File: config.mk
export PLATFORM = asap7
export DESIGN_NAME = oam_dma_ctrl_flat
export DESIGN_NICKNAME = d
export VERILOG_FILES = /design/src/rtl/oam_dma_ctrl_if.sv /design/src/rtl/oam_dma_ctrl.sv /design/src/flat_wrapper.sv
export SDC_FILE = /design/constraint.sdc
export NUM_CORES = 1
export LEC_CHECK = 0
export ABC_CLOCK_PERIOD_IN_PS = 230
export BUFFER_PORTS_ARGS = -buffer_cell BUFx2_ASAP7_75t_R
export CAP_MARGIN = 10
export CORE_MARGIN = 2
export CORE_UTILIZATION = 25
export CORNER = TC
export CTS_BUF_LIST = BUFx8_ASAP7_75t_R BUFx16f_ASAP7_75t_R
export DETAILED_ROUTE_END_ITERATION = 10
export PLACE_DENSITY = 0.59
export SKIP_CTS_REPAIR_TIMING = 1
export SYNTH_ARGS = -nofsm -noshare
export SYNTH_HDL_FRONTEND = slang
export SYNTH_SLANG_ARGS = --single-unit
File: constraint.sdc
# times in ps, capacitances in fF
create_clock -name clk -period 230 [get_ports clk]
set_input_delay 23 -clock clk [delete_from_list [all_inputs] [get_ports clk]]
set_output_delay 23 -clock clk [all_outputs]
set_load 2 [all_outputs]
File: src/rtl/oam_dma_ctrl_if.sv
// rtl/oam_dma_ctrl_if.sv - CPU-side and arbitrated memory-side bus of the sprite DMA controller
interface oam_dma_ctrl_if;
    logic [15:0] cpu_addr;
    logic [7:0]  cpu_wdata;
    logic        cpu_we;
    logic        cpu_re;
    logic [15:0] mem_addr;
    logic [7:0]  mem_wdata;
    logic        mem_we;
    logic        mem_re;
    logic [7:0]  mem_rdata;
    logic        cpu_halt;
    logic        dma_busy;

    modport slave (
        input  cpu_addr, cpu_wdata, cpu_we, cpu_re, mem_rdata,
        output mem_addr, mem_wdata, mem_we, mem_re, cpu_halt, dma_busy
    );

    modport master (
        output cpu_addr, cpu_wdata, cpu_we, cpu_re, mem_rdata,
        input  mem_addr, mem_wdata, mem_we, mem_re, cpu_halt, dma_busy
    );
endinterface

File: src/rtl/oam_dma_ctrl.sv
// rtl/oam_dma_ctrl.sv - NES sprite DMA sequencer and CPU/DMA memory bus arbiter
module oam_dma_ctrl #(
    parameter logic [15:0] TRIG_ADDR     = 16'h4014,
    parameter logic [15:0] OAM_DATA_ADDR = 16'h2004,
    parameter int unsigned HALT_WAIT     = 2,
    parameter int unsigned XFER_LEN      = 256
) (
    input logic           clk,
    input logic           rst,
    oam_dma_ctrl_if.slave bus
);
    localparam int unsigned       WCNT_W    = $clog2(HALT_WAIT + 1);
    localparam logic [WCNT_W-1:0] WAIT_INIT = WCNT_W'(HALT_WAIT);
    localparam logic [WCNT_W-1:0] WCNT_ONE  = WCNT_W'(1);
    localparam logic [7:0]        LAST_IDX  = 8'(XFER_LEN - 1);

    typedef enum logic [1:0] {
        ST_IDLE,
        ST_WAIT,
        ST_RD,
        ST_WR
    } state_e;

    state_e            state_q, state_d;
    logic [7:0]        page_q, page_d;
    logic [7:0]        idx_q, idx_d;
    logic [WCNT_W-1:0] wcnt_q, wcnt_d;
    logic              par_q;
    logic              trig;

    assign trig = bus.cpu_we && (bus.cpu_addr == TRIG_ADDR);

    always_ff @(posedge clk or negedge rst) begin : state_reg
        if (!rst) begin
            state_q <= ST_IDLE;
            page_q  <= 8'h00;
            idx_q   <= 8'h00;
            wcnt_q  <= '0;
            par_q   <= 1'b0;
        end else begin
            state_q <= state_d;
            page_q  <= page_d;
            idx_q   <= idx_d;
            wcnt_q  <= wcnt_d;
            par_q   <= ~par_q;
        end
    end

    // The last regular WAIT cycle holds one extra cycle when it falls on odd
    // parity, so every transfer starts at the same phase of the parity clock.
    always_comb begin : next_state
        state_d = state_q;
        page_d  = page_q;
        idx_d   = idx_q;
        wcnt_d  = wcnt_q;
        case (state_q)
            ST_IDLE: begin
                if (trig) begin
                    state_d = ST_WAIT;
                    page_d  = bus.cpu_wdata;
                    idx_d   = 8'h00;
                    wcnt_d  = WAIT_INIT;
                end
            end
            ST_WAIT: begin
                if (wcnt_q != '0) begin
                    wcnt_d = wcnt_q - WCNT_ONE;
                end
                if ((wcnt_q == '0) || ((wcnt_q == WCNT_ONE) && !par_q)) begin
                    state_d = ST_RD;
                end
            end
            ST_RD: begin
                state_d = ST_WR;
            end
            ST_WR: begin
                if (idx_q == LAST_IDX) begin
                    state_d = ST_IDLE;
                end else begin
                    idx_d   = idx_q + 8'd1;
                    state_d = ST_RD;
                end
            end
            default: begin
                state_d = ST_IDLE;
            end
        endcase
    end

    always_comb begin : outputs
        bus.mem_addr  = bus.cpu_addr;
        bus.mem_wdata = bus.cpu_wdata;
        bus.mem_we    = bus.cpu_we;
        bus.mem_re    = bus.cpu_re;
        bus.cpu_halt  = 1'b0;
        bus.dma_busy  = 1'b0;
        case (state_q)
            ST_WAIT: begin
                bus.cpu_halt = 1'b1;
                bus.dma_busy = 1'b1;
            end
            ST_RD: begin
                bus.mem_addr  = {page_q, idx_q};
                bus.mem_wdata = 8'h00;
                bus.mem_we    = 1'b0;
                bus.mem_re    = 1'b1;
                bus.cpu_halt  = 1'b1;
                bus.dma_busy  = 1'b1;
            end
            // Read data from the preceding RD cycle is forwarded straight to OAM.
            ST_WR: begin
                bus.mem_addr  = OAM_DATA_ADDR;
                bus.mem_wdata = bus.mem_rdata;
                bus.mem_we    = 1'b1;
                bus.mem_re    = 1'b0;
                bus.cpu_halt  = 1'b1;
                bus.dma_busy  = 1'b1;
            end
            default: begin
            end
        endcase
    end
endmodule

File: src/flat_wrapper.sv
// flat-port wrapper written by rule: the top's interface ports become plain ports
module oam_dma_ctrl_flat 
#(
    parameter logic [15:0] TRIG_ADDR     = 16'h4014,
    parameter logic [15:0] OAM_DATA_ADDR = 16'h2004,
    parameter int unsigned HALT_WAIT     = 2,
    parameter int unsigned XFER_LEN      = 256
)
  (clk, rst, bus_cpu_addr, bus_cpu_wdata, bus_cpu_we, bus_cpu_re, bus_mem_rdata, bus_mem_addr, bus_mem_wdata, bus_mem_we, bus_mem_re, bus_cpu_halt, bus_dma_busy);
  oam_dma_ctrl_if bus_i ();
  input logic clk;
  input logic rst;
  input wire logic [$bits(bus_i.cpu_addr)-1:0] bus_cpu_addr;
  input wire logic [$bits(bus_i.cpu_wdata)-1:0] bus_cpu_wdata;
  input wire logic [$bits(bus_i.cpu_we)-1:0] bus_cpu_we;
  input wire logic [$bits(bus_i.cpu_re)-1:0] bus_cpu_re;
  input wire logic [$bits(bus_i.mem_rdata)-1:0] bus_mem_rdata;
  output wire logic [$bits(bus_i.mem_addr)-1:0] bus_mem_addr;
  output wire logic [$bits(bus_i.mem_wdata)-1:0] bus_mem_wdata;
  output wire logic [$bits(bus_i.mem_we)-1:0] bus_mem_we;
  output wire logic [$bits(bus_i.mem_re)-1:0] bus_mem_re;
  output wire logic [$bits(bus_i.cpu_halt)-1:0] bus_cpu_halt;
  output wire logic [$bits(bus_i.dma_busy)-1:0] bus_dma_busy;
  assign bus_i.cpu_addr = bus_cpu_addr;
  assign bus_i.cpu_wdata = bus_cpu_wdata;
  assign bus_i.cpu_we = bus_cpu_we;
  assign bus_i.cpu_re = bus_cpu_re;
  assign bus_i.mem_rdata = bus_mem_rdata;
  assign bus_mem_addr = bus_i.mem_addr;
  assign bus_mem_wdata = bus_i.mem_wdata;
  assign bus_mem_we = bus_i.mem_we;
  assign bus_mem_re = bus_i.mem_re;
  assign bus_cpu_halt = bus_i.cpu_halt;
  assign bus_dma_busy = bus_i.dma_busy;
  oam_dma_ctrl #(.TRIG_ADDR(TRIG_ADDR), .OAM_DATA_ADDR(OAM_DATA_ADDR), .HALT_WAIT(HALT_WAIT), .XFER_LEN(XFER_LEN)) u_core (.clk(clk), .rst(rst), .bus(bus_i));
endmodule
File: asap7_excerpts/config.mk
# Some lines of asap7/config.mk
# A value set with ?= is a default, which the design's own settings replace.
export DONT_USE_CELLS          = *x1p*_ASAP7* *xp*_ASAP7*
export DONT_USE_CELLS          += SDF* ICG*
export PLACE_DENSITY ?= 0.60
export MIN_ROUTING_LAYER       ?= M2
export MIN_CLK_ROUTING_LAYER   ?= M4
export MAX_ROUTING_LAYER       ?= M7
File: asap7_excerpts/tech.lef
# Some lines of asap7/lef/asap7_tech_1x_201209.lef
LAYER M1
  TYPE ROUTING ;
  DIRECTION VERTICAL ;
  PITCH 0.036 ;
  WIDTH 0.018 ;
END M1
LAYER M2
  TYPE ROUTING ;
  DIRECTION HORIZONTAL ;
  WIDTH 0.018 ;
  PITCH 0.045 0.036 ;
END M2
LAYER M3
  TYPE ROUTING ;
  DIRECTION VERTICAL ;
  PITCH 0.036 ;
  WIDTH 0.018 ;
END M3
LAYER M4
  TYPE ROUTING ;
  DIRECTION HORIZONTAL ;
  PITCH 0.048 ;
  WIDTH 0.024 ;
END M4
LAYER M5
  TYPE ROUTING ;
  DIRECTION VERTICAL ;
  PITCH 0.048 ;
  WIDTH 0.024 ;
END M5
LAYER M6
  TYPE ROUTING ;
  DIRECTION HORIZONTAL ;
  PITCH 0.064 ;
  WIDTH 0.032 ;
END M6
LAYER M7
  TYPE ROUTING ;
  DIRECTION VERTICAL ;
  PITCH 0.064 ;
  WIDTH 0.032 ;
  TYPE ROUTING ;
  DIRECTION VERTICAL ;
END M7
# Some lines of asap7/lef/asap7sc7p5t_28_R_1x_220121a.lef
SITE asap7sc7p5t
  CLASS CORE ;
  SIZE 0.054 BY 0.270 ;
END asap7sc7p5t
File: asap7_excerpts/setRC.tcl
# Some lines of asap7/setRC.tcl
# Resistance in kohm and capacitance in fF, per um of wire. Final timing uses extracted values instead.
set_layer_rc -layer M2 -resistance 4.62311E-02 -capacitance 1.84542E-01
set_layer_rc -layer M3 -resistance 3.63251E-02 -capacitance 1.53955E-01
set_layer_rc -layer M4 -resistance 2.03083E-02 -capacitance 1.89434E-01
set_layer_rc -layer M5 -resistance 1.93005E-02 -capacitance 1.71593E-01
set_layer_rc -layer M6 -resistance 1.18619E-02 -capacitance 1.76146E-01
set_layer_rc -layer M7 -resistance 1.25311E-02 -capacitance 1.47030E-01
set_wire_rc -signal -resistance 3.23151E-02 -capacitance 1.73323E-01
set_wire_rc -clock -resistance 5.13971E-02 -capacitance 1.44549E-01
File: asap7_excerpts/cells.lib
/* Excerpt of the cell library that the flow read, with its values unchanged. Cells: for some kinds
   of gate, the type with the most instances after synthesis of run 1. Some cells of the worst setup
   path after synthesis of run 1 are included. Delay tables are given for some arcs of that path,
   cut to the rows and columns near its slews and loads. Units and nominal conditions, the same in
   each file, are given once. Everything else is left out. */
/* asap7/lib/NLDM/asap7sc7p5t_AO_RVT_TT_nldm_211120.lib.gz */
library (asap7sc7p5t_AO_RVT_TT_nldm_211120) {
  delay_model : table_lookup;
  capacitive_load_unit (1,ff);
  leakage_power_unit : "1pW";
  time_unit : "1ps";
  voltage_unit : "1V";
  nom_temperature : 25;
  nom_voltage : 0.7;
  operating_conditions (PVT_0P7V_25C) {
    process : 1;
    temperature : 25;
    voltage : 0.7;
  }
  cell (AO21x1_ASAP7_75t_R) {
    area : 0.08748;
    leakage_power () {
      value : 121.333;
    }
    pin (Y) {
      direction : output;
      function : "(A1 * A2) + (B)";
      max_capacitance : 46.08;
    }
    pin (A1) {
      direction : input;
      capacitance : 0.556025;
    }
    pin (A2) {
      direction : input;
      capacitance : 0.57002;
    }
    pin (B) {
      direction : input;
      capacitance : 0.570737;
    }
  }
}
/* asap7/lib/NLDM/asap7sc7p5t_INVBUF_RVT_TT_nldm_220122.lib.gz */
library (asap7sc7p5t_INVBUF_RVT_TT_nldm_211120) {
  lu_table_template (delay_template_7x7_x1) {
    variable_1 : input_net_transition;
    variable_2 : total_output_net_capacitance;
  }
  cell (BUFx6f_ASAP7_75t_R) {
    area : 0.1458;
    pin (Y) {
      direction : output;
      function : "A";
      max_capacitance : 184.32;
      timing () {
        related_pin : "A";
        timing_sense : positive_unate;
        timing_type : combinational;
        cell_fall (delay_template_7x7_x1) {
          index_1 ("10, 20");
          index_2 ("5.76, 11.52");
          values ( \
            "19.9362, 23.7036", \
            "23.4789, 27.2467" \
          );
        }
      }
    }
    pin (A) {
      direction : input;
      capacitance : 1.20287;
    }
  }
  cell (INVx1_ASAP7_75t_R) {
    area : 0.04374;
    leakage_power () {
      value : 51.1588;
    }
    pin (Y) {
      direction : output;
      function : "!A";
      max_capacitance : 46.08;
    }
    pin (A) {
      direction : input;
      capacitance : 0.619928;
    }
  }
}
/* asap7/lib/NLDM/asap7sc7p5t_OA_RVT_TT_nldm_211120.lib.gz */
library (asap7sc7p5t_OA_RVT_TT_nldm_211120) {
  lu_table_template (delay_template_7x7_x1) {
    variable_1 : input_net_transition;
    variable_2 : total_output_net_capacitance;
  }
  cell (OA21x2_ASAP7_75t_R) {
    area : 0.10206;
    pin (Y) {
      direction : output;
      function : "(A1 * B) + (A2 * B)";
      max_capacitance : 92.16;
      timing () {
        related_pin : "A2";
        timing_sense : positive_unate;
        timing_type : combinational;
        cell_rise (delay_template_7x7_x1) {
          index_1 ("40, 80");
          index_2 ("1.44, 2.88");
          values ( \
            "30.4579, 34.2161", \
            "37.5219, 41.3087" \
          );
        }
      }
    }
    pin (A1) {
      direction : input;
      capacitance : 0.554684;
    }
    pin (A2) {
      direction : input;
      capacitance : 0.584891;
    }
    pin (B) {
      direction : input;
      capacitance : 0.572654;
    }
  }
}
/* asap7/lib/NLDM/asap7sc7p5t_SEQ_RVT_TT_nldm_220123.lib */
library (asap7sc7p5t_SEQ_RVT_TT_nldm_220123) {
  lu_table_template (delay_template_7x7) {
    variable_1 : input_net_transition;
    variable_2 : total_output_net_capacitance;
  }
  cell (DFFASRHQNx1_ASAP7_75t_R) {
    area : 0.37908;
    leakage_power () {
      value : 288.555;
    }
    pin (QN) {
      direction : output;
      function : "IQN";
      max_capacitance : 46.08;
      timing () {
        related_pin : "CLK";
        timing_sense : non_unate;
        timing_type : rising_edge;
        cell_rise (delay_template_7x7) {
          index_1 ("5, 10, 20");
          index_2 ("2.88, 5.76");
          values ( \
            "65.0016, 79.1087", \
            "66.7304, 80.8384", \
            "70.0939, 84.197" \
          );
        }
      }
    }
    pin (CLK) {
      direction : input;
      capacitance : 0.462899;
    }
    pin (D) {
      direction : input;
      capacitance : 0.561679;
    }
    pin (RESETN) {
      direction : input;
      capacitance : 0.73979;
    }
    pin (SETN) {
      direction : input;
      capacitance : 1.07945;
    }
    ff (IQN,IQNN) {
      clear : "!SETN";
      clocked_on : "CLK";
      next_state : "!D";
      preset : "!RESETN";
    }
  }
}
/* asap7/lib/NLDM/asap7sc7p5t_SIMPLE_RVT_TT_nldm_211120.lib.gz */
library (asap7sc7p5t_SIMPLE_RVT_TT_nldm_211120) {
  lu_table_template (delay_template_7x7_x1) {
    variable_1 : input_net_transition;
    variable_2 : total_output_net_capacitance;
  }
  cell (NAND2x2_ASAP7_75t_R) {
    area : 0.1458;
    pin (Y) {
      direction : output;
      function : "(!A) + (!B)";
      max_capacitance : 92.16;
      timing () {
        related_pin : "B";
        timing_sense : negative_unate;
        timing_type : combinational;
        cell_fall (delay_template_7x7_x1) {
          index_1 ("20, 40, 80, 160");
          index_2 ("2.88, 5.76");
          values ( \
            "13.2746, 17.8812", \
            "17.0663, 23.338", \
            "21.5632, 30.1308", \
            "26.8865, 38.7054" \
          );
        }
      }
    }
    pin (A) {
      direction : input;
      capacitance : 1.92205;
    }
    pin (B) {
      direction : input;
      capacitance : 2.03952;
    }
  }
  cell (NOR3x1_ASAP7_75t_R) {
    area : 0.16038;
    pin (Y) {
      direction : output;
      function : "(!A * !B * !C)";
      max_capacitance : 46.08;
      timing () {
        related_pin : "C";
        timing_sense : negative_unate;
        timing_type : combinational;
        cell_rise (delay_template_7x7_x1) {
          index_1 ("10, 20");
          index_2 ("5.76, 11.52");
          values ( \
            "33.496, 56.1816", \
            "35.9626, 58.6517" \
          );
        }
      }
    }
    pin (A) {
      direction : input;
      capacitance : 1.31584;
    }
    pin (B) {
      direction : input;
      capacitance : 1.27821;
    }
    pin (C) {
      direction : input;
      capacitance : 1.2352;
    }
  }
  cell (OR4x1_ASAP7_75t_R) {
    area : 0.10206;
    leakage_power () {
      value : 88.8269;
    }
    pin (Y) {
      direction : output;
      function : "(A) + (B) + (C) + (D)";
      max_capacitance : 46.08;
    }
    pin (A) {
      direction : input;
      capacitance : 0.596175;
    }
    pin (B) {
      direction : input;
      capacitance : 0.551855;
    }
    pin (C) {
      direction : input;
      capacitance : 0.547777;
    }
    pin (D) {
      direction : input;
      capacitance : 0.567232;
    }
  }
}
; The excerpt's cells in the synthesized netlist of run 1
[synth_cell_usage]
columns = lib_cell, n, total_area_um2
row1 = AO21x1, 25, 2.187
row2 = INVx1, 25, 1.094
row3 = DFFASRHQNx1, 21, 7.961
row4 = OR4x1, 17, 1.735
row5 = OA21x2, 12, 1.225
row6 = NOR3x1, 3, 0.481
row7 = BUFx6f, 2, 0.292
row8 = NAND2x2, 1, 0.146
row9 = other types (17), 72, 7.173
row10 = all cells, 178, 22.293

; Cell delays on the worst setup path before layout of run 1
; Ideal clock, no wire load.
[synth_launch]
kind = register to register
launch_clock_arrival_ps = 0.0
[synth_path_arcs]
columns = lib_cell, arc, edges, input_transition_ps, fanout, load_cap_fF, cell_delay_ps, out_arrival_ps
row1 = DFFASRHQNx1, CLK to QN, rise to rise, 0.0, 6, 5.26, 74.9, 74.9
row2 = NAND2x2, B to Y, rise to fall, 59.1, 5, 4.15, 22.5, 97.4
row3 = OR5x1, C to Y, fall to fall, 27.1, 1, 1.20, 50.6, 147.9
row4 = BUFx6f, A to Y, fall to fall, 19.9, 10, 6.84, 24.1, 172.1
row5 = NOR3x1, C to Y, fall to rise, 12.6, 9, 5.81, 34.3, 206.4
row6 = OA21x2, A2 to Y, rise to rise, 58.7, 1, 0.56, 31.5, 237.9
[synth_path_end]
arrival_time_ps = 237.9
t_required_ps = 211.0
slack_ps = -26.9

==> results of run 1 <==
power by group through the flow:
stage | combinational, W | clock (W) | sequential, W
after CTS | 0.0000450 | 0.0000810 | 0.0000643
after global placement | 0.0000446 | 0 | 0.0000659
after detailed placement | 0.0000449 | 0 | 0.0000659
final | 0.0000520 | 0.0000805 | 0.0000643
after floorplan | 0.0000178 | 0 | 0.0000659
after global routing | 0.0000546 | 0.0000847 | 0.0000642
metal layers:
layer / routed length (um) / GRT usage (%) / vias up
M1: - / - / 848
M2: 279 / 10.15 / 1182
M3: 298 / 7.915 / 164
M4: 125 / 3.797 / 31
M5: 21 / 1.416 / 2
M6: 1 / 0 / 0
M7: 0 / 0 / -
critical path, stage by stage, from the launching register on:
cell	delay [ps]
DFFASRHQNx1	67
BUFx6f	28
BUFx6f	19
BUFx6f	17
AND3x1	15
AO21x1	22
BUFx3	20
area by class of cell:
| type | count | area (um^2) |
|---|---|---|
| fill | 462 | 50.49 |
| multi-input combinational | 120 | 12.66 |
| timing repair buffer | 103 | 10.03 |
| sequential | 21 | 7.961 |
| tap | 68 | 1.983 |
| inverter | 25 | 1.152 |
| tie | 21 | 0.9185 |
| clock buffer | 3 | 0.5249 |
| clock inverter | 1 | 0.04374 |
through the flow:
stage	total power, W	area (um^2)	setup WS (ps)	setup TNS, ps	utilization, %
after floorplan	0.00008361	23.30	-15.70	-98.38	-
after global placement	0.0001105	31.49	-12.57	-212.3	36.72
final	0.0001968	35.27	-28.85	-748.0	41.13
after CTS	0.0001903	32.06	-58.27	-1581	37.39
after global routing	0.0002036	35.27	-33.35	-921.6	41.13
after detailed placement	0.0001108	31.49	-12.39	-219.7	36.72
path summary, 6_finish.rpt:
| path | from | endpoint | slack [ps] | depth (start not counted) |
|---|---|---|---|---|
| max | u_core.state_q[0]$_DFFE_PN0P_ | bus_mem_addr[9] | -29 | 6 |
| min | rst | u_core.wcnt_q[1]$_DFFE_PN0P_ | 5 | 2 |
| max reg2reg | u_core.state_q[0]$_DFFE_PN0P_ | u_core.page_q[7]$_DFFE_PN0P_ | -20 | 6 |
| min reg2reg | u_core.par_q$_DFF_PN0_ | u_core.par_q$_DFF_PN0_ | 51 | 0 |
| max in group asynchronous | rst | u_core.page_q[2]$_DFFE_PN0P_ | 203 | 2 |
| min in group clk | bus_cpu_wdata[6] | u_core.page_q[6]$_DFFE_PN0P_ | 27 | 3 |
Yosys cell counts:
cell / count
XOR2x2: 1
AOI22x1: 1
OR4x1: 17
DFFASRHQNx1: 21
OR2x2: 4
NOR3x1: 3
OR3x1: 8
OA211x2: 1
AND2x2: 6
OR5x1: 4
AND3x1: 14
AO21x1: 25
NAND2x1: 3
BUFx6f: 2
OA21x2: 12
OA31x2: 1
NAND2x2: 1
INVx1: 25
AOI21x1: 1
TIEHIx1: 1
BUFx2: 9
AO221x1: 1
NOR2x1: 3
OAI21x1: 4
AO22x1: 10
registers in the layout (all words and copies together), names as in the netlist:
name and count:
u_core.par_q 1, u_core.state_q 2, u_core.idx_q 8, u_core.page_q 8
u_core.wcnt_q 2
logic make-up after synthesis:
logic type,after synthesis
other,1
buffers and inverters,36
flip-flops,21
XOR/XNOR,1
AND/OR/NAND/NOR,63
AO/OA/AOI/OAI,56
==> impl_metrics.ini, run 1 <==
[outcome]
run_status = finished with violations
violations = setup timing

[place]
io_buffers = 63
placedCellCount = 346
gp_congestion = 0.5562
dpl.hpwl_um = 590.9

[floorplanning]
die-height_um = 13.44
die-area_um2 = 180.7
ioPinCount = 64
core_region_area_um2 = 85.76
die_w_um = 13.44
floorplan.initialDensity_pct = 25.99
number_of_standard_cell_rows_in_the_floorplan = 34

[grt]
grt_first_pass_wirelength_um = 1080
grt_start_max_net_pins = 22
gr-total-overflow = 0
gr-usage-all-layers_pct = 4.698
grt_pass1_vias = 2109

[logic_synthesis]
postSynthRegisterBits = 21
post_synth_and_or_nand_nor_area_fraction_pct = 27.60
synth_cells = 178
main_combinational_cell_family_by_area_after_synthesis = simple AND/OR/NAND/NOR gates
yosysSeqAreaShare_pct = 35.71
netlist-cell-type-count = 25
area_fraction_of_the_dominant_cell_type_after_synthesis_pct = 35.71
ys_warn_count = 1
yosys.area_share.adder_pct = 0
compound_cell_area_share_of_the_yosys_netlist_pct = 26.62
synth_xor_xnor_area_share_pct = 0.7194
syn_area_per_cell_um2 = 0.1252
synthesis.area_um2 = 22.29
yosysTopAreaCell = DFFASRHQNx1
synth.top_cells.by_area = DFFASRHQNx1 (36%), AO21x1 (9.8%), OR4x1 (7.8%)

[timing]
finalWorstSetupSlack_ps = -28.85
finClkSkew_ps = 1.483
post-route-min-period_ps = 258.8
maxSlewHeadroom_pct = 70.44
finalCritPeriodShare_pct = 112.5
finalHoldViolCount = 0
timing.fmax_mhz = 3863
report.final.slew_viol_count = 0
worst_slew_pin_slew_ps = 94.58
grt_setup_unrepaired = true
finalHoldWorstSlack_ps = 4.687
timing.final.setup_violations = 41

[final_layout]
antenna-diode-count = 0
drive_above_1_share_pct = 50.00
layout_commonest_cell = BUFx2
post_layout_nonfiller_instances = 362
syn_to_final_growth_pct = 58.21
most-common-layout-cells = BUFx2 (39), BUFx3 (38), AO21x1 (25)
finalNetCount = 331

[worst_setup_path]
timing.critical_path.fanout_max = 4
timing.critical_path.from_type = flop
timing.critical_path.to_type = output port
crit_required_ps = 207
timing.setup.critical_path_class = reg2out
cp.arrival_ps = 236

[pwr]
share_clk_of_total_power_pct = 40.9
power-per-cell-area_nw_per_um2 = 5581
ir_worst_vdd_mv = 2.196
leakagePower_nw = 35.45
fraction_of_power_spent_switching_nets_pct = 30.16
cell_internal_power_dissipation_w = 0.0001374
share_seq_of_total_power_pct = 32.7
power.switching_w = 0.00005938
power.share.combinational_pct = 26.4

[detailed_routing]
routed_wirelength_um = 726
detail_route_antenna_nets = 0
detailedRoute.firstIterationViolations = 88
drt_pass1_iterations = 4
drt-wirelength-per-cell_um = 2.006
drc_errors = 0
routed-via-count = 2227
via_per_inst = 6.152

[clocking]
clock_tree_from_tritoncts = built
cts-buffers-inserted = 3
cts_htree_levels = 1
cts.reportedPaths.clkPinSlew_ps = 16
root_buffer = BUFx8
clock_sinks = 21
clk-insertion-delay-late_ps = 45
clock_tree.buffer_depth = 2

[worst_hold_path]
hold_path_class = in2async

[run]
maxCapViolCount = 0
Power figures use the tool's default switching activity.
==> inputs of run 2 (changes only) <==
- CTS_BUF_LIST: BUFx8_ASAP7_75t_R BUFx16f_ASAP7_75t_R -> BUFx16f_ASAP7_75t_R
- GPL_TIMING_DRIVEN: default -> 0
==> run 2 against run 1 <==
Net effect:
- the run ends with hold timing, setup timing unresolved
- non-clock buffer count is 9 lower
- count of clock-buffer cells in the layout unchanged
- clock power is 66% higher
- power up 24%
- cell count down 2.2%
- sequential power up 0.6%
- design area down 3.8%
- largest cell class unchanged
- first-iteration DRC count fell by 45%
- largest power group unchanged
==> impl_metrics.ini, run 2 (synthesis results as in run 1) <==
[timing]
post-route-min-period_ps = 252.5
timing.fmax_mhz = 3960
worst_slew_pin_slew_ps = 98.59
finalHoldViolCount = 2
report.final.slew_viol_count = 0
finalWorstSetupSlack_ps = -22.54
finalHoldWorstSlack_ps = -1.247
grt_setup_unrepaired = true
finalCritPeriodShare_pct = 109.8
finClkSkew_ps = 1.133
timing.final.setup_violations = 41
maxSlewHeadroom_pct = 69.19

[pwr]
power-per-cell-area_nw_per_um2 = 7210
leakagePower_nw = 31.74
ir_worst_vdd_mv = 3.429

[final_layout]
postLayoutCellArea_um2 = 33.94
post_layout_nonfiller_instances = 354
most-common-layout-cells = BUFx2 (51), BUFx3 (30), INVx1 (25), AO21x1 (25)
layout_commonest_cell = BUFx2
antenna-diode-count = 0
syn_to_final_growth_pct = 52.25
nFillCells = 446
largest_registers = u_core.idx_q: 8 flops, u_core.page_q: 8 flops
finalNetCount = 323
drive_above_1_share_pct = 45.10

[grt]
grt_start_max_net_pins = 22
gr-usage-all-layers_pct = 4.580
grt_first_pass_wirelength_um = 1058
grt_pass1_vias = 1909
gr-total-overflow = 0

[detailed_routing]
drt_pass1_iterations = 4
drt-wirelength-per-cell_um = 2.068
via_per_inst = 6.220
detail_route_antenna_nets = 0
m2_length_um = 282
m4WireLength_um = 134
routed-via-count = 2202
drc_errors = 0
detailedRoute.firstIterationViolations = 48
routed_wirelength_um = 732
m3_wirelength_um = 301

[place]
detailed_place.area_um2 = 29.87
dpl.hpwl_um = 572
io_buffers = 63
placedCellCount = 329
dpl_worst_slack_ps = -31.07
gp_congestion = 0.5510

[worst_setup_path]
cpMaxStageDelayCell = DFFASRHQNx1
crit_start = u_core.state_q[1]$_DFFE_PN0P_
timing.setup.critical_path_class = reg2out
timing.critical_path.to_type = output port
critical-path-max-stage-delay_ps = 60
cp.arrival_ps = 230
timing.reg2reg.worst_path_depth = 6
crit_required_ps = 207
timing.critical_path.fanout_max = 10
critical_path.endpoint = bus_mem_addr[6]
setup.reg_to_reg.worst_slack_ps = -22
worstReg2RegStart = u_core.state_q[1]$_DFFE_PN0P_
reg2reg_to = u_core.idx_q[6]$_DFFE_PN0P_
timing.critical_path.from_type = flop
cp_cell_sequence = INVx1 -> BUFx3 -> AND3x1 -> AO21x1 -> BUFx2

[outcome]
run_status = finished with violations
violations = hold timing, setup timing

[clocking]
clock_tree_from_tritoncts = built
clk-insertion-delay-late_ps = 37
cts_htree_levels = 1
root_buffer = BUFx16f
clock_tree.buffer_depth = 2
cts.reportedPaths.clkPinSlew_ps = 11
clock_sinks = 21
cts-buffers-inserted = 3

[floorplanning]
die_w_um = 13.44
ioPinCount = 64
die-area_um2 = 180.7
core_region_area_um2 = 85.76
floorplan.initialDensity_pct = 25.99
die-height_um = 13.44
number_of_standard_cell_rows_in_the_floorplan = 34

[worst_hold_path]
hold_path_class = in2async

[run]
maxCapViolCount = 0
[run 2: changes by cell type in the layout (fill, tap and decap cells not counted), sizes merged]
cell,before,now
NOR3,3,4
BUF,106,97
[run 2: through the flow]
step / hold WS (ps) / setup TNS (ps) / util (%) / power (W)
final: -1.247 / -614.1 / 39.58 / 0.0002447
after detailed placement: 40.40 / -548.6 / 34.84 / 0.0001086
after floorplan: 1.837 / -98.38 / - / 0.00008361
after global routing: 1.050 / -827.6 / 39.58 / 0.0002513
after global placement: 40.75 / -539.6 / 34.84 / 0.0001084
after CTS: -0.4214 / -1566 / 36.01 / 0.0002415
[run 2: where the power goes]
| group | leakage, nW | switching (W) | internal [W] |
|---|---|---|---|
| combinational | 27.0 | 0.0000228 | 0.0000236 |
| sequential | 3.15 | 0.000000507 | 0.0000642 |
| clock | 1.56 | 0.0000425 | 0.0000912 |
| total | 31.7 | 0.0000658 | 0.000179 |
[run 2: how the worst min path moves through the flow]
stage,slack [ps],endpoint,start,cells after the start
final,-1,u_core.par_q$_DFF_PN0_,rst,1
after global placement,41,u_core.par_q$_DFF_PN0_,rst,1
after CTS,-0.4,u_core.par_q$_DFF_PN0_,rst,1
after global routing,1,u_core.par_q$_DFF_PN0_,rst,1
after detailed placement,40,u_core.par_q$_DFF_PN0_,rst,1
after floorplan,2,u_core.idx_q[0]$_DFFE_PN0P_,rst,0
[run 2: layout make-up]
| cell class | instances | area [um^2] | share of cell area [%] |
|---|---|---|---|
| clock inverter | 1 | 0.04374 | 0.1289 |
| tap | 68 | 1.983 | 5.842 |
| clock buffer | 3 | 0.9623 | 2.835 |
| timing repair buffer | 83 | 6.969 | 20.53 |
| tie | 21 | 0.9185 | 2.706 |
| buffer | 11 | 1.268 | 3.737 |
| multi-input combinational | 121 | 12.73 | 37.50 |
| sequential | 21 | 7.961 | 23.45 |
| inverter | 25 | 1.108 | 3.265 |
[run 2: layer usage]
layer | track usage [%] | share of wire, %
M2 | 10.46 | 39
M3 | 7.497 | 41
M4 | 3.885 | 18
M5 | 0.8316 | 1.9
M6 | 0 | 0
M7 | 0 | 0
[run 2: critical path, delay by kind of cell (launching register included)]
kind | cells | cell delay [ps]
buffers and inverters | 3 | 87
AOI/OAI and AO/OA | 1 | 18
DFF | 1 | 60
and+or+nand+nor | 1 | 27
==> inputs of run 3 (changes only) <==
- ABC_CLOCK_PERIOD_IN_PS: 230 -> 330
- PLACE_DENSITY: 0.59 -> 0.57
- clock period: 230 -> 330 ps (I/O delays scaled with it)
==> run 3 against run 2 <==
Net effect:
- the flow now finishes without violations
- setup slack gained 46 ps
- sequential power shrank 30%
- first-iteration DRC count shrank 46%
- critical path depth is the same
- wire length shrank 2.9%
- global-route usage grew 0.073 points
- register-to-register slack gained 73 ps
- non-clock buffer count shrank 20
- cell count shrank 5.9%
- via count shrank 6.6%
- sequential share of layout area grew 2.4 points
- core utilization shrank 3.7 points
- highest routed layer unchanged
==> impl_metrics.ini, run 3 (synthesis results as in run 1) <==
[grt]
gr-usage-all-layers_pct = 4.653
grt_pass1_vias = 1929
grt_start_max_net_pins = 22
grt_first_pass_wirelength_um = 1059
gr-total-overflow = 0

[detailed_routing]
m2_length_um = 272
drt_pass1_iterations = 2
detailedRoute.firstIterationViolations = 26
routed-via-count = 2056
detail_route_antenna_nets = 0
m4WireLength_um = 122
routed_wirelength_um = 711
drc_errors = 0
m3_wirelength_um = 292
via_per_inst = 6.174
drt-wirelength-per-cell_um = 2.135

[final_layout]
layout_commonest_cell = BUFx2
syn_to_final_growth_pct = 38.00
drive_above_1_share_pct = 39.25
finalNetCount = 302
largest_registers = u_core.idx_q: 8 flops, u_core.page_q: 8 flops
post_layout_nonfiller_instances = 333
most-common-layout-cells = BUFx2 (72), INVx1 (25), AO21x1 (25)
antenna-diode-count = 0

[worst_setup_path]
timing.critical_path.from_type = flop
cpMostUsedCell = BUFx2
critical-path-max-stage-delay_ps = 83
path_buf_inv = 3
timing.critical_path.fanout_max = 10
cp_cell_sequence = INVx1 -> BUFx2 -> AND3x1 -> AO21x1 -> BUFx2
critPathTopFamily = buffers and inverters
timing.setup.critical_path_class = reg2out
timing.critical_path.to_type = output port
cp.arrival_ps = 273
cpMaxStageDelayCell = DFFASRHQNx1
crit_required_ps = 297

[timing]
post-route-min-period_ps = 306.3
timing.final.setup_violations = 0
timing.fmax_mhz = 3264
finalHoldViolCount = 0
setup_total_negative_slack_ps = 0
worst_slew_pin_slew_ps = 106.0
report.final.slew_viol_count = 0
maxSlewHeadroom_pct = 66.88
finClkSkew_ps = 1.557
finalHoldWorstSlack_ps = 7.263
finalCritPeriodShare_pct = 92.83
grt_setup_unrepaired = false

[pwr]
final_total_pwr_w = 0.0001684
ir_worst_vdd_mv = 3.147
power-per-cell-area_nw_per_um2 = 5473
leakagePower_nw = 24.37

[floorplanning]
core_region_area_um2 = 85.76
die-height_um = 13.44
floorplan.initialDensity_pct = 25.99
die_w_um = 13.44
ioPinCount = 64
number_of_standard_cell_rows_in_the_floorplan = 34
die-area_um2 = 180.7

[outcome]
run_status = finished, final reports clean

[clocking]
clock_tree_from_tritoncts = built
clock_sinks = 21
cts-buffers-inserted = 3
clk-insertion-delay-late_ps = 37
cts.reportedPaths.clkPinSlew_ps = 11
cts_htree_levels = 1
root_buffer = BUFx16f
clock_tree.buffer_depth = 2

[place]
io_buffers = 63
placedCellCount = 329
dpl.hpwl_um = 578.4
gp_congestion = 0.5559

[run]
maxCapViolCount = 0

[worst_hold_path]
hold_path_class = in2async
[run 3: cell types whose count changed in the layout (fill, tap and decap cells not counted)]
cell,change
OR2x2,+1
AO22x1,+2
NOR2x1,+1
NOR3x2,-1
NOR2x2,-1
OR2x6,-1
OR4x1,+1
OR4x2,-1
AO22x2,-2
BUFx6f,-11
BUFx2,+21
BUFx3,-30
[run 3: path summary, 6_finish.rpt]
check	start	to	slack (ps)	cells past startpoint
max	u_core.state_q[1]$_DFFE_PN0P_	bus_mem_addr[7]	24	5
min	rst	u_core.page_q[0]$_DFFE_PN0P_	7	1
max reg2reg	u_core.state_q[1]$_DFFE_PN0P_	u_core.page_q[0]$_DFFE_PN0P_	51	5
min reg2reg	u_core.par_q$_DFF_PN0_	u_core.par_q$_DFF_PN0_	52	0
max in group asynchronous	rst	u_core.page_q[6]$_DFFE_PN0P_	294	1
min in group clk	bus_cpu_wdata[5]	u_core.page_q[5]$_DFFE_PN0P_	44	3
[run 3: area by class of cell]
type	instances	area [um^2]
clock inverter	1	0.05832
multi-input combinational	120	12.25
tie	21	0.9185
fill	459	55.00
tap	68	1.983
timing repair buffer	63	4.593
inverter	25	1.094
buffer	11	0.9477
clock buffer	3	0.9623
sequential	21	7.961
[run 3: per-layer routing]
metal | track usage (%) | vias up | part of all wire [%]
M3 | 8.081 | 162 | 41
M2 | 9.959 | 1082 | 38
M1 | - | 791 | -
M4 | 3.819 | 21 | 17
M6 | 0 | 0 | 0
M7 | 0 | - | 0
M5 | 1.124 | 0 | 3.2
[run 3: power by group]
part / leakage [nW] / switching (W) / internal, W / total, W
Combinational: 19.6 / 0.0000151 / 0.0000143 / 0.0000294
Clock: 1.59 / 0.0000301 / 0.0000638 / 0.0000939
Sequential: 3.15 / 0.000000364 / 0.0000447 / 0.0000451
[run 3: worst reg2reg max path, stage by stage, from the launching register on]
cell	delay, ps
DFFASRHQNx1	82
NAND2x2	22
OR5x1	52
BUFx6f	25
NOR3x1	44
OA21x2	36
[run 3: per-stage QoR]
step	area (um^2)	setup WS [ps]	util (%)
6_report	30.76	23.67	35.87
3_5_place_dp	29.74	55.91	34.68
2_1_floorplan	23.17	73.14	-
3_3_place_gp	29.74	54.57	34.68
5_1_grt	30.76	15.76	35.87
4_1_cts	30.76	22.94	35.87
